--- config.mk ---
export PLATFORM = asap7
export DESIGN_NAME = traffic_ctrl_nway_flat
export DESIGN_NICKNAME = d
export VERILOG_FILES = /design/src/rtl/traffic_ctrl_nway_if.sv /design/src/rtl/traffic_ctrl_nway.sv /design/src/flat_wrapper.sv
export SDC_FILE = /design/constraint.sdc
export NUM_CORES = 1
export LEC_CHECK = 0
export BUFFER_PORTS_ARGS = -buffer_cell BUFx2_ASAP7_75t_R
export CAP_MARGIN = 20
export CORE_MARGIN = 0.75
export CORE_UTILIZATION = 46
export CORNER = BC
export DETAILED_ROUTE_END_ITERATION = 10
export PLACE_DENSITY = 0.82
export SLEW_MARGIN = 40
export SYNTH_ARGS = -nofsm -noshare
export SYNTH_HDL_FRONTEND = slang
export SYNTH_SLANG_ARGS = --single-unit
--- constraint.sdc ---
# times in ps, capacitances in fF
create_clock -name clk_1Hz -period 270 [get_ports clk_1Hz]
set_clock_uncertainty 10 [all_clocks]
set_input_delay 81 -clock clk_1Hz [delete_from_list [all_inputs] [get_ports clk_1Hz]]
set_output_delay 81 -clock clk_1Hz [all_outputs]
set_load 2 [all_outputs]
--- src/rtl/traffic_ctrl_nway_if.sv ---
// Signal bundle between the N-way traffic sequencer and its surroundings:
// timing/demand inputs in, lamp, phase and countdown outputs back.
interface traffic_ctrl_nway_if #(
    parameter int NUM_WAYS = 2,
    parameter int TIME_W   = 4
) ();
    localparam int WAY_W = (NUM_WAYS > 1) ? $clog2(NUM_WAYS) : 1;

    logic [NUM_WAYS*TIME_W-1:0] green_time;
    logic [NUM_WAYS-1:0]        demand;
    logic [3*NUM_WAYS-1:0]      lights;
    logic [WAY_W-1:0]           active_way;
    logic [1:0]                 phase;
    logic [TIME_W-1:0]          time_left;

    modport master (
        output green_time, demand,
        input  lights, active_way, phase, time_left
    );

    modport slave (
        input  green_time, demand,
        output lights, active_way, phase, time_left
    );
endinterface

--- src/rtl/traffic_ctrl_nway.sv ---
// Round-robin, demand-actuated N-way traffic-light sequencer (GREEN -> YELLOW -> ALL_RED).
// All outputs decode purely from registered state.
module traffic_ctrl_nway #(
    parameter int NUM_WAYS     = 2,
    parameter int TIME_W       = 4,
    parameter int ALL_RED_SECS = 1
) (
    input  logic                 clk_1Hz,
    input  logic                 reset,
    traffic_ctrl_nway_if.slave   bus
);
    localparam int WAY_W = (NUM_WAYS > 1) ? $clog2(NUM_WAYS) : 1;
    localparam logic [TIME_W-1:0] ONE      = TIME_W'(1);
    localparam logic [TIME_W-1:0] AR_LOAD  = TIME_W'(ALL_RED_SECS - 1);
    localparam logic [WAY_W-1:0]  LAST_WAY = WAY_W'(NUM_WAYS - 1);

    typedef enum logic [1:0] {
        PH_GREEN   = 2'b00,
        PH_YELLOW  = 2'b01,
        PH_ALL_RED = 2'b10
    } phase_e;

    phase_e              phase_q, phase_d;
    logic [TIME_W-1:0]   cnt_q, cnt_d;
    logic [TIME_W-1:0]   g_q, g_d;
    logic [WAY_W-1:0]    way_q, way_d;

    logic [WAY_W-1:0]    next_way;
    logic                found;
    logic [NUM_WAYS-1:0] served_mask;
    logic                other_demand;
    logic [TIME_W-1:0]   yellow_len;
    logic [TIME_W-1:0]   g_new;
    logic [3*NUM_WAYS-1:0] lights_s;

    function automatic logic [TIME_W-1:0] clamp_green(
        input logic [NUM_WAYS*TIME_W-1:0] gt,
        input logic [WAY_W-1:0]           w
    );
        logic [TIME_W-1:0] g;
        g = gt[int'(w)*TIME_W +: TIME_W];
        return (g == '0) ? ONE : g;
    endfunction

    // Search starts just after the last served way and ends on that way itself.
    always_comb begin
        next_way = (way_q == LAST_WAY) ? '0 : way_q + 1'b1;
        found    = 1'b0;
        for (int i = 1; i <= NUM_WAYS; i++) begin
            if (!found && bus.demand[(int'(way_q) + i) % NUM_WAYS]) begin
                found    = 1'b1;
                next_way = WAY_W'((int'(way_q) + i) % NUM_WAYS);
            end
        end
    end

    always_comb begin
        served_mask  = NUM_WAYS'(1) << way_q;
        other_demand = |(bus.demand & ~served_mask);
        yellow_len   = (g_q >> 1);
        if (yellow_len == '0) begin
            yellow_len = ONE;
        end
    end

    always_comb begin
        phase_d = phase_q;
        cnt_d   = cnt_q;
        way_d   = way_q;
        g_d     = g_q;
        g_new   = ONE;
        if (cnt_q != '0) begin
            cnt_d = cnt_q - ONE;
        end else begin
            case (phase_q)
                PH_ALL_RED: begin
                    g_new   = clamp_green(bus.green_time, next_way);
                    phase_d = PH_GREEN;
                    way_d   = next_way;
                    g_d     = g_new;
                    cnt_d   = g_new - ONE;
                end
                PH_GREEN: begin
                    if (other_demand) begin
                        phase_d = PH_YELLOW;
                        cnt_d   = yellow_len - ONE;
                    end else begin
                        // Nobody else waiting: hold green and take a fresh green time.
                        g_new = clamp_green(bus.green_time, way_q);
                        g_d   = g_new;
                        cnt_d = g_new - ONE;
                    end
                end
                PH_YELLOW: begin
                    phase_d = PH_ALL_RED;
                    cnt_d   = AR_LOAD;
                end
                default: begin
                    phase_d = PH_ALL_RED;
                    cnt_d   = AR_LOAD;
                end
            endcase
        end
    end

    always_ff @(posedge clk_1Hz or negedge reset) begin
        if (!reset) begin
            phase_q <= PH_ALL_RED;
            cnt_q   <= AR_LOAD;
            way_q   <= LAST_WAY;
            g_q     <= ONE;
        end else begin
            phase_q <= phase_d;
            cnt_q   <= cnt_d;
            way_q   <= way_d;
            g_q     <= g_d;
        end
    end

    always_comb begin
        lights_s = {NUM_WAYS{3'b100}};
        if (phase_q == PH_GREEN) begin
            lights_s[int'(way_q)*3 +: 3] = 3'b001;
        end else if (phase_q == PH_YELLOW) begin
            lights_s[int'(way_q)*3 +: 3] = 3'b010;
        end
    end

    assign bus.lights     = lights_s;
    assign bus.active_way = way_q;
    assign bus.phase      = phase_q;
    assign bus.time_left  = cnt_q;

endmodule

--- src/flat_wrapper.sv ---
// flat-port wrapper written by rule: the top's interface ports become plain ports
module traffic_ctrl_nway_flat 
#(
    parameter int NUM_WAYS     = 2,
    parameter int TIME_W       = 4,
    parameter int ALL_RED_SECS = 1
)
  (clk_1Hz, reset, bus_green_time, bus_demand, bus_lights, bus_active_way, bus_phase, bus_time_left);
  traffic_ctrl_nway_if #(.NUM_WAYS(NUM_WAYS), .TIME_W(TIME_W)) bus_i ();
  input  logic clk_1Hz;
  input  logic reset;
  input wire logic [$bits(bus_i.green_time)-1:0] bus_green_time;
  input wire logic [$bits(bus_i.demand)-1:0] bus_demand;
  output wire logic [$bits(bus_i.lights)-1:0] bus_lights;
  output wire logic [$bits(bus_i.active_way)-1:0] bus_active_way;
  output wire logic [$bits(bus_i.phase)-1:0] bus_phase;
  output wire logic [$bits(bus_i.time_left)-1:0] bus_time_left;
  assign bus_i.green_time = bus_green_time;
  assign bus_i.demand = bus_demand;
  assign bus_lights = bus_i.lights;
  assign bus_active_way = bus_i.active_way;
  assign bus_phase = bus_i.phase;
  assign bus_time_left = bus_i.time_left;
  traffic_ctrl_nway #(.NUM_WAYS(NUM_WAYS), .TIME_W(TIME_W), .ALL_RED_SECS(ALL_RED_SECS)) u_core (.clk_1Hz(clk_1Hz), .reset(reset), .bus(bus_i));
endmodule
# Yosys cells after proc, flatten, opt, wreduce, memory -nomap -nowiden
# Index checks and enable logic that the tools add are counted.
totals:
  inputBits: 12
  register_bits: 11
  romBits: 0
  memories: 0
  out_inout_bits: 13
  latchBits: 0
  ramBits: 0
op_classes:
  n_mux: 22
  n_mul: 1
  n_lt_le_gt_ge: 2
  n_addsub: 8
  n_reduce_logical: 12
  n_bitwise: 10
  eq_ne: 4
  n_shift: 6
  div: 0
ops:
  columns: ["operator", "count"]
  rows:
  - ["3-bit by 33-bit variable part select with 6-bit output, first input constant", 2]
  - ["32-bit negation with 33-bit output", 1]
  - ["3-bit by 33-bit variable shift with 6-bit output, first input constant", 1]
  - ["4-bit two-way mux", 5]
  - ["4-bit one-hot mux with 2 select lines", 2]
  - ["8-bit by 4-bit variable part select with 4-bit output", 2]
  - ["4-bit logical NOT", 3]
  - ["6-bit two-way mux", 2]
  - ["4-bit by 1-bit subtractor with 4-bit output, second input constant", 3]
  - ["1-bit two-way mux", 10]
  - ["4-bit bitwise AND", 2]
  - ["2-bit by 3-bit less-than comparator with 1-bit output, second input constant", 2]
  - ["2-bit NOT", 2]
  - ["2-bit bitwise OR", 2]
  - ["2-bit one-hot mux with 2 select lines", 1]
  - ["2-bit AND reduction", 2]
  - ["4-bit nonzero test", 1]
  - ["3-bit by 1-bit subtractor with 4-bit output, second input constant", 1]
  - ["1-bit adder, second input constant", 3]
  - ["1-bit by 2-bit multiplier with 3-bit output, second input constant", 1]
  - ["3-bit two-way mux", 1]
  - ["3-bit AND reduction", 1]
  - ["1-bit bitwise AND, first input constant", 2]
  - ["2-bit bitwise AND", 1]
  - ["12 further kinds", 12]

# Logic depth before layout (Yosys ltp)
# Gate-level depths: netlist (run 1).
depth:
  depth_word: 15
  mapped_depth: 8
  mapped_depth_nobuf: 7

# Least setup slack after synthesis (run 1)
# No wires, ideal clock.
synth_path:
  path_kind: "input to register"
  start: "input port bus_demand[1]"
  end: "register u_core.cnt_q[1], in the netlist u_core.bus.time_left[1]"
  arrival_ps: 213.9
  setup_time_ps: 14.8
  path_slack_ps: 31.3
  stages: 7
  required_time_ps: 245.2
  n_path_buf: 0
  path_cell_list: "NAND2x2 -> OAI21x1 -> OR2x2 -> OA33x2 -> NAND2x1 -> XNOR2x2 -> AO22x1"
synth_via:
  elab_chain_len: 13
  word_cells_on_any_way: 20
  classes_between: "add/sub (1); shift (1); mux (13); bitwise (1); reduce/logical (4)"
synth_rtl:
  columns: ["element", "line", "source"]
  rows:
  - ["from (decl)", "flat_wrapper.sv:13", "input wire logic [$bits(bus_i.demand)-1:0] bus_demand;"]
  - ["1-bit two-way mux (not written as such) (3 in series)", "traffic_ctrl_nway.sv:50", "if (!found && bus.demand[(int'(way_q) + i) % NUM_WAYS]) begin"]
  - ["1-bit two-way mux", "traffic_ctrl_nway.sv:50", null]
  - ["1-bit logical NOT", "traffic_ctrl_nway.sv:50", null]
  - ["1-bit logical AND", "traffic_ctrl_nway.sv:50", null]
  - ["1-bit two-way mux", "traffic_ctrl_nway.sv:50", null]
  - ["8-bit by 4-bit variable part select with 4-bit output", "traffic_ctrl_nway.sv:41", "g = gt[int'(w)*TIME_W +: TIME_W];"]
  - ["4-bit logical NOT", "traffic_ctrl_nway.sv:42", "return (g == '0) ? ONE : g;"]
  - ["4-bit two-way mux", "traffic_ctrl_nway.sv:42", null]
  - ["4-bit by 1-bit subtractor with 4-bit output", "traffic_ctrl_nway.sv:81", "cnt_d = g_new - ONE;"]
  - ["4-bit one-hot mux with 2 select lines (*)", "traffic_ctrl_nway.sv:75", "case (phase_q)"]
  - ["4-bit two-way mux (*)", "traffic_ctrl_nway.sv:72", "if (cnt_q != '0) begin"]
  - ["named net u_core.cnt_d[1]", "traffic_ctrl_nway.sv:24", "logic [TIME_W-1:0] cnt_q, cnt_d;"]
  - ["to (signal assigned)", "traffic_ctrl_nway.sv:114", "cnt_q <= cnt_d;"]
  - ["to (decl)", "traffic_ctrl_nway.sv:24", null]
# The timed path passes the listed nets; every way through them passes the cells marked *. The select of a mux whose other input is x is not followed.
# A chain may end at the register's enable or synchronous reset.

# Final worst setup path (run 1)
layout_path:
  start: "register u_core.way_q, in the netlist u_core.bus.active_way"
  end: "output port bus_lights[3]"
layout_via:
  elab_chain_len: 6
  word_cells_on_any_way: 9
  classes_between: "add/sub (1); mul (1); shift (3); mux (2); bitwise (2)"
layout_rtl:
  columns: ["element", "line", "source"]
  rows:
  - ["from (decl)", "traffic_ctrl_nway.sv:26", "logic [WAY_W-1:0] way_q, way_d;"]
  - ["from (signal assigned)", "traffic_ctrl_nway.sv:115", "way_q <= way_d;"]
  - ["1-bit by 2-bit multiplier with 3-bit output (*)", "traffic_ctrl_nway.sv:123, traffic_ctrl_nway.sv:125", null]
  - ["32-bit negation with 33-bit output (*)", "traffic_ctrl_nway.sv:123, traffic_ctrl_nway.sv:125", null]
  - ["3-bit by 33-bit variable part select with 6-bit output or 3-bit by 33-bit variable shift with 6-bit output (tied branches)", "traffic_ctrl_nway.sv:125, traffic_ctrl_nway.sv:123", null]
  - ["4-bit bitwise AND (no source line)", null, null]
  - ["6-bit two-way mux", "traffic_ctrl_nway.sv:124", "end else if (phase_q == PH_YELLOW) begin"]
  - ["6-bit two-way mux (*)", "traffic_ctrl_nway.sv:122", "if (phase_q == PH_GREEN) begin"]
  - ["to (decl)", "flat_wrapper.sv:14", "output wire logic [$bits(bus_i.lights)-1:0] bus_lights;"]
# Every way passes the cells marked *; elsewhere a longest branch is shown, timed or not.

==> results of run 1 <==
## metal layers
metal  global-route usage (%)  vias to the layer above  wire, µm
M7                          0                        -         0
M6                          0                        0         0
M5                      3.479                        0        10
M4                      1.633                       13        14
M3                      14.71                       49       124
M2                      14.59                      555        93
M1                          -                      429         -
## cell type report
class                      instances  area (µm²)  area share, %
tie                               10      0.4374          2.664
multi-input combinational         76       8.019          48.85
clock buffer                       4      0.3937          2.398
timing repair buffer              25       1.837          11.19
inverter                          18      0.8311          5.062
sequential                        10       3.791          23.09
tap                               38       1.108          6.750
## worst min-delay path by stage
stage             startpoint            end  slack (ps)  depth (start not counted)
6_report       u_core.g_q[3]  u_core.g_q[3]          31                          1
3_5_place_dp   u_core.g_q[3]  u_core.g_q[3]          31                          1
4_1_cts        u_core.g_q[3]  u_core.g_q[3]          31                          1
2_1_floorplan  u_core.g_q[3]  u_core.g_q[3]          28                          1
5_1_grt        u_core.g_q[3]  u_core.g_q[3]          33                          1
3_3_place_gp   u_core.g_q[3]  u_core.g_q[3]          31                          1
## power groups by stage
stage	registers (mW)	clock network (mW)	logic, mW
floorplan	0.122	0	0.331
global placement	0.140	0	0.358
detailed placement	0.140	0	0.363
CTS	0.139	0.0506	0.363
global route	0.143	0.0532	0.380
finish	0.139	0.0502	0.362
## logic make-up after synthesis
| family | after synthesis | synth area share, % |
|---|---|---|
| simple gates | 39 | 27.06 |
| compound gates | 34 | 30.40 |
| buf+inv | 21 | 9.465 |
| flops | 10 | 28.95 |
| xor+xnor | 3 | 3.786 |
| other cells | 1 | 0.3341 |
## sequential cells by signal, summed over array words and instances (netlist names)
| name | cells |
|---|---|
| u_core.g_q | 3 |
| u_core.bus.active_way | 1 |
| u_core.bus.time_left | 4 |
| u_core.bus.phase | 2 |
## cells in the final DEF (no fill, tap or decap)
cell / instances
BUFx2: 27
INVx1: 17
NAND2x1: 12
AO21x1: 10
DFFASRHQNx1: 10
TIEHIx1: 10
AND3x1: 9
AND2x2: 8
OA211x2: 6
OAI21x1: 3
OR3x1: 3
AOI21x1: 3
AO221x1: 3
NOR2x1: 2
OR2x2: 2
XNOR2x2: 2
AO22x1: 2
OA21x2: 2
INVx4: 1
NAND2x2: 1
AO21x2: 1
OA33x2: 1
NOR2x2: 1
AO31x2: 1
OA222x2: 1
XOR2x1: 1
AND4x1: 1
OAI22x1: 1
BUFx8: 1
BUFx3: 1
## metrics by stage
stage | worst slack (ps) | power, mW | utilization [%]
after global routing | 7.493 | 0.5761 | 60.47
after floorplan | 31.29 | 0.4527 | -
after detailed placement | 3.819 | 0.5036 | 59.02
after global placement | 7.346 | 0.4978 | 59.02
final | 11.82 | 0.5516 | 60.47
after CTS | 12.59 | 0.5533 | 60.47
## synthesized netlist by cell type
library cell / number
OA222x2: 1
BUFx2: 2
OR3x1: 3
NAND2x2: 1
OAI21x1: 3
AO21x1: 10
OR2x2: 2
AND2x2: 8
NAND2x1: 12
BUFx12f: 1
AND3x1: 9
XNOR2x2: 2
AO221x1: 3
OA21x2: 2
INVx4: 1
AOI21x1: 3
OA33x2: 1
AO31x2: 1
XOR2x1: 1
AO22x1: 2
NOR2x2: 1
INVx1: 17
DFFASRHQNx1: 10
OA211x2: 6
NOR2x1: 2
OAI22x1: 1
AO21x2: 1
AND4x1: 1
TIEHIx1: 1
## worst reg2reg max path, stage delays in order, from the launching register on
cell	delay [ps]
DFFASRHQNx1	59
BUFx3	30
INVx4	13
AO21x2	22
AOI21x1	8
OA33x2	31
NAND2x1	15
XNOR2x2	23
AO22x1	17
==> impl_metrics.env, run 1 <==
export IMPL_setup_viol=0
export IMPL_synthTopCellsByArea="DFFASRHQNx1 (29%), NAND2x1 (8.0%), AO21x1 (6.7%)"
export IMPL_clk_path_buf_depth=2
export IMPL_postCtsSetupBuffers=0
export IMPL_ys_ff_latch=10
export IMPL_hold_viol=0
export IMPL_netlist_area_um2=13.09
export IMPL_nets=156
export IMPL_switching_share_pct=43.63
export IMPL_cts_hold_buffers=0
export IMPL_synth_top_area_share_pct=28.95
export IMPL_power_leakage_nw=8.500
export IMPL_dp_cells=177
export IMPL_track_usage_pct=7.053
export IMPL_path_cells="BUFx3 -> INVx4 -> AND3x1 -> BUFx2"
export IMPL_clock_sinks=10
export IMPL_layout_cell_area_non_filler_um2=16.42
export IMPL_reg2regPathDepth=8
export IMPL_grt_pass1_wl_um=404
export IMPL_portBuffers=24
export IMPL_cts_htree_levels=1
export IMPL_die_w_um=6.835
export IMPL_syn2layout_area_growth_pct=25.39
export IMPL_cts_tree="done"
export IMPL_boundaryPins=25
export IMPL_gp_congestion=0.4807
export IMPL_die_height_um=6.835
export IMPL_worst_slew_pin_slew_ps=73.20
export IMPL_startpoint="u_core.bus.active_way"
export IMPL_post_route_period_util_pct=95.62
export IMPL_critPathMaxFanout=10
export IMPL_slowest_stage="DFFASRHQNx1"
export IMPL_yosys_warnings=1
export IMPL_critPathRequiredTime_ps=179
export IMPL_slew_viol_final=0
export IMPL_r2r_end="u_core.bus.time_left[1]"
export IMPL_cp_start_kind="flop"
export IMPL_comb_power_share_pct=65.6
export IMPL_clkPwrFrac_pct=9.1
export IMPL_slowest_delay_ps=59
export IMPL_grt_pass1_vias=960
export IMPL_wl_per_cell_um=1.337
export IMPL_path_class="flop to primary output"
export IMPL_path_depth=4
export IMPL_min_path_type="flop to flop"
export IMPL_slew_headroom_pct=77.12
export IMPL_timing_critical_path_buf_inv=3
export IMPL_ant_nets=0
export IMPL_whs_ps=30.89
export IMPL_placed_area_um2=16.02
export IMPL_drive_above_1_share_pct=39.16
export IMPL_critPathCaptureType="primary output"
export IMPL_drt_initial_drc_count=14
export IMPL_r2r_start="u_core.bus.active_way"
export IMPL_synth_cell_type_count=29
export IMPL_max_cap_violations=0
export IMPL_synthCells=108
export IMPL_rsz0062_at_grt="false"
export IMPL_cp_endpoint="bus_lights[3]"
export IMPL_power_switching_uw=240.7
export IMPL_power_density_nw_per_um2=33600
export IMPL_cts_resized_gates=0
export IMPL_start_util_pct=48.23
export IMPL_viasPerCell=5.779
export IMPL_n_antenna_cell=0
export IMPL_power_internal_uw=310.9
export IMPL_cts_buffers=3
export IMPL_rrSetupSlack_ps=29
export IMPL_fillers=166
export IMPL_row_count=19
export IMPL_period_needed_ps=258.2
export IMPL_place_hpwl_um=207.9
export IMPL_cts_root_buf="BUFx2"
export IMPL_clk_pin_slew_ps=14
export IMPL_die_area_um2=46.72
export IMPL_vias=1046
export IMPL_status="finished, final reports clean"
export IMPL_fmax_ghz=3.873
export IMPL_peakVddDrop_mv=11.53
export IMPL_grt_max_degree=12
export IMPL_syn_avg_cell_area_um2=0.1212
export IMPL_overflow=0
export IMPL_clk_latency_ps=29
export IMPL_drt_pass1_iter_count=2
export IMPL_coreArea_um2=27.15
export IMPL_fin_cells=181
export IMPL_drt_wl_total_um=242
export IMPL_yosys_area_top_type="DFFASRHQNx1"
export IMPL_yosysSeqAreaShare_pct=28.95
export IMPL_seqPwrFrac_pct=25.3
export IMPL_post_route_drc_count=0
export IMPL_cp_data_arrival_time_ps=167
export IMPL_finalSetupTns_ps=0
export IMPL_path_delay_family="flip-flops"
No activity file was read; power rests on OpenSTA's default activity.
==> inputs of run 2 (changes only) <==
--- a/config.mk
+++ b/config.mk
@@ -12,6 +12,7 @@
 export CORNER = BC
 export DETAILED_ROUTE_END_ITERATION = 10
 export PLACE_DENSITY = 0.82
+export REMOVE_ABC_BUFFERS = 1
 export SLEW_MARGIN = 40
 export SYNTH_ARGS = -nofsm -noshare
 export SYNTH_HDL_FRONTEND = slang
==> run 2 against run 1 <==
Effect of this change: via count up 1.8%; highest routed layer unchanged; power down 2.5%; sequential power about the same; cell area down 0.53%; worst hold slack better by 1.2 ps; critical path depth unchanged; routed wire length up 2.5%; cell count unchanged; sequential share of layout area up 0.12 points; clock power down 37%; utilization down 0.32 points.
==> impl_metrics.env, run 2 (synthesis results as in run 1) <==
export IMPL_status="finished, final reports clean"
export IMPL_critPathRequiredTime_ps=179
export IMPL_vias=1065
export IMPL_power_leakage_nw=8.411
export IMPL_cp_data_arrival_time_ps=166
export IMPL_regArea_um2=3.791
export IMPL_path_class="flop to primary output"
export IMPL_clkPwrFrac_pct=5.8
export IMPL_final_common_cell="BUFx2"
export IMPL_startpoint="u_core.bus.active_way"
export IMPL_clk_path_buf_depth=2
export IMPL_cts_resized_gates=0
export IMPL_fillers=164
export IMPL_coreArea_um2=27.15
export IMPL_critPathCaptureType="primary output"
export IMPL_critPathMaxFanout=10
export IMPL_ant_nets=0
export IMPL_grt_max_degree=12
export IMPL_postCtsSetupBuffers=0
export IMPL_r2r_start="u_core.bus.active_way"
export IMPL_grt_pass1_wl_um=412
export IMPL_wl_m2_um=91
export IMPL_use_m3_pct=15.52
export IMPL_gp_congestion=0.4844
export IMPL_viasPerCell=5.884
export IMPL_post_route_drc_count=0
export IMPL_grt_busiest_layer="M3"
export IMPL_peakVddDrop_mv=12.20
export IMPL_syn2layout_area_growth_pct=24.72
export IMPL_grt_pass1_vias=995
export IMPL_die_area_um2=46.72
export IMPL_reg2regPathDepth=8
export IMPL_clock_sinks=10
export IMPL_n_antenna_cell=0
export IMPL_finalSetupTns_ps=0
export IMPL_drive_above_1_share_pct=39.16
export IMPL_clk_pin_slew_ps=13
export IMPL_power_density_nw_per_um2=32940
export IMPL_cts_htree_levels=1
export IMPL_fmax_ghz=3.886
export IMPL_overflow=0
export IMPL_multi_input_area_um2=8.019
export IMPL_power_switching_uw=240.4
export IMPL_seqPwrFrac_pct=26.0
export IMPL_comb_power_share_pct=68.1
export IMPL_cts_tree="done"
export IMPL_use_m2_pct=14.70
export IMPL_cts_root_buf="BUFx2"
export IMPL_drt_initial_drc_count=15
export IMPL_clk_latency_ps=28
export IMPL_die_w_um=6.835
export IMPL_wl_per_cell_um=1.370
export IMPL_period_needed_ps=257.4
export IMPL_row_count=19
export IMPL_switching_share_pct=44.70
export IMPL_r2r_end="u_core.bus.time_left[1]"
export IMPL_max_cap_violations=0
export IMPL_cts_hold_buffers=0
export IMPL_dp_cells=178
export IMPL_largest_register_ffs=4
export IMPL_rrSetupSlack_ps=28
export IMPL_worst_slew_pin_slew_ps=72.77
export IMPL_track_usage_pct=7.139
export IMPL_post_route_period_util_pct=95.32
export IMPL_final_cell_mix="BUFx2 (27), INVx1 (17), NAND2x1 (12)"
export IMPL_whs_ps=32.10
export IMPL_min_path_type="flop to flop"
export IMPL_setup_viol=0
export IMPL_boundaryPins=25
export IMPL_slew_headroom_pct=77.26
export IMPL_cts_buffers=3
export IMPL_dr_wl_m3_um=130
export IMPL_cp_endpoint="bus_lights[4]"
export IMPL_wl_m4_um=19
export IMPL_drt_pass1_iter_count=3
export IMPL_place_hpwl_um=216.6
export IMPL_cp_start_kind="flop"
export IMPL_slew_viol_final=0
export IMPL_hold_viol=0
export IMPL_nets=157
export IMPL_power_internal_uw=297.4
export IMPL_hp_start="u_core.g_q[3]"
export IMPL_start_util_pct=48.23
export IMPL_drt_wl_total_um=248
export IMPL_rsz0062_at_grt="false"
export IMPL_portBuffers=24
export IMPL_fin_cells=181
export IMPL_grtUsagem4_pct=2.402
export IMPL_die_height_um=6.835
## run 2: worst max-delay path, cell delays in order (launching register included)
cell and delay (ps):
DFFASRHQNx1 60, BUFx3 29, INVx4 13, AND3x1 19, BUFx2 15
## run 2: how the worst min path moves through the flow
stage,to,cells past startpoint,slack (ps)
global placement,u_core.g_q[3],1,31
floorplan,u_core.g_q[3],1,28
global route,u_core.g_q[3],1,34
CTS,u_core.g_q[3],1,32
finish,u_core.g_q[3],1,32
detailed placement,u_core.g_q[3],1,32
## run 2: through the flow
step                      area, µm²  total power [mW]  setup WS [ps]  utilization [%]
final                         16.33            0.5378          12.64            60.15
after global routing          16.33            0.5614          7.990            60.15
after CTS                     16.33            0.5397          12.97            60.15
after detailed placement      16.11            0.5084          10.57            59.34
after global placement        16.11            0.5021          12.76            59.34
after floorplan               13.08            0.4342          19.73                -
## run 2: power groups by stage
stage / clock network, mW / registers [mW] / logic [mW]
after floorplan: 0 / 0.142 / 0.292
after global placement: 0 / 0.140 / 0.362
after detailed placement: 0 / 0.142 / 0.367
after CTS: 0.0320 / 0.140 / 0.368
after global routing: 0.0341 / 0.143 / 0.384
final: 0.0314 / 0.140 / 0.366
## run 2: metal layers
layer / share of wire [%] / vias up
M1: - / 432
M4: 7.7 / 9
M3: 52 / 51
M2: 37 / 573
M5: 2.4 / 0
M7: 0 / -
M6: 0 / 0
## run 2: cell type report
cell class                 count  area share, %
clock buffer                   3          1.339
tap                           38          6.786
multi-input combinational     76          49.11
timing repair buffer          26          11.79
sequential                    10          23.21
tie                           10          2.679
inverter                      18          5.089
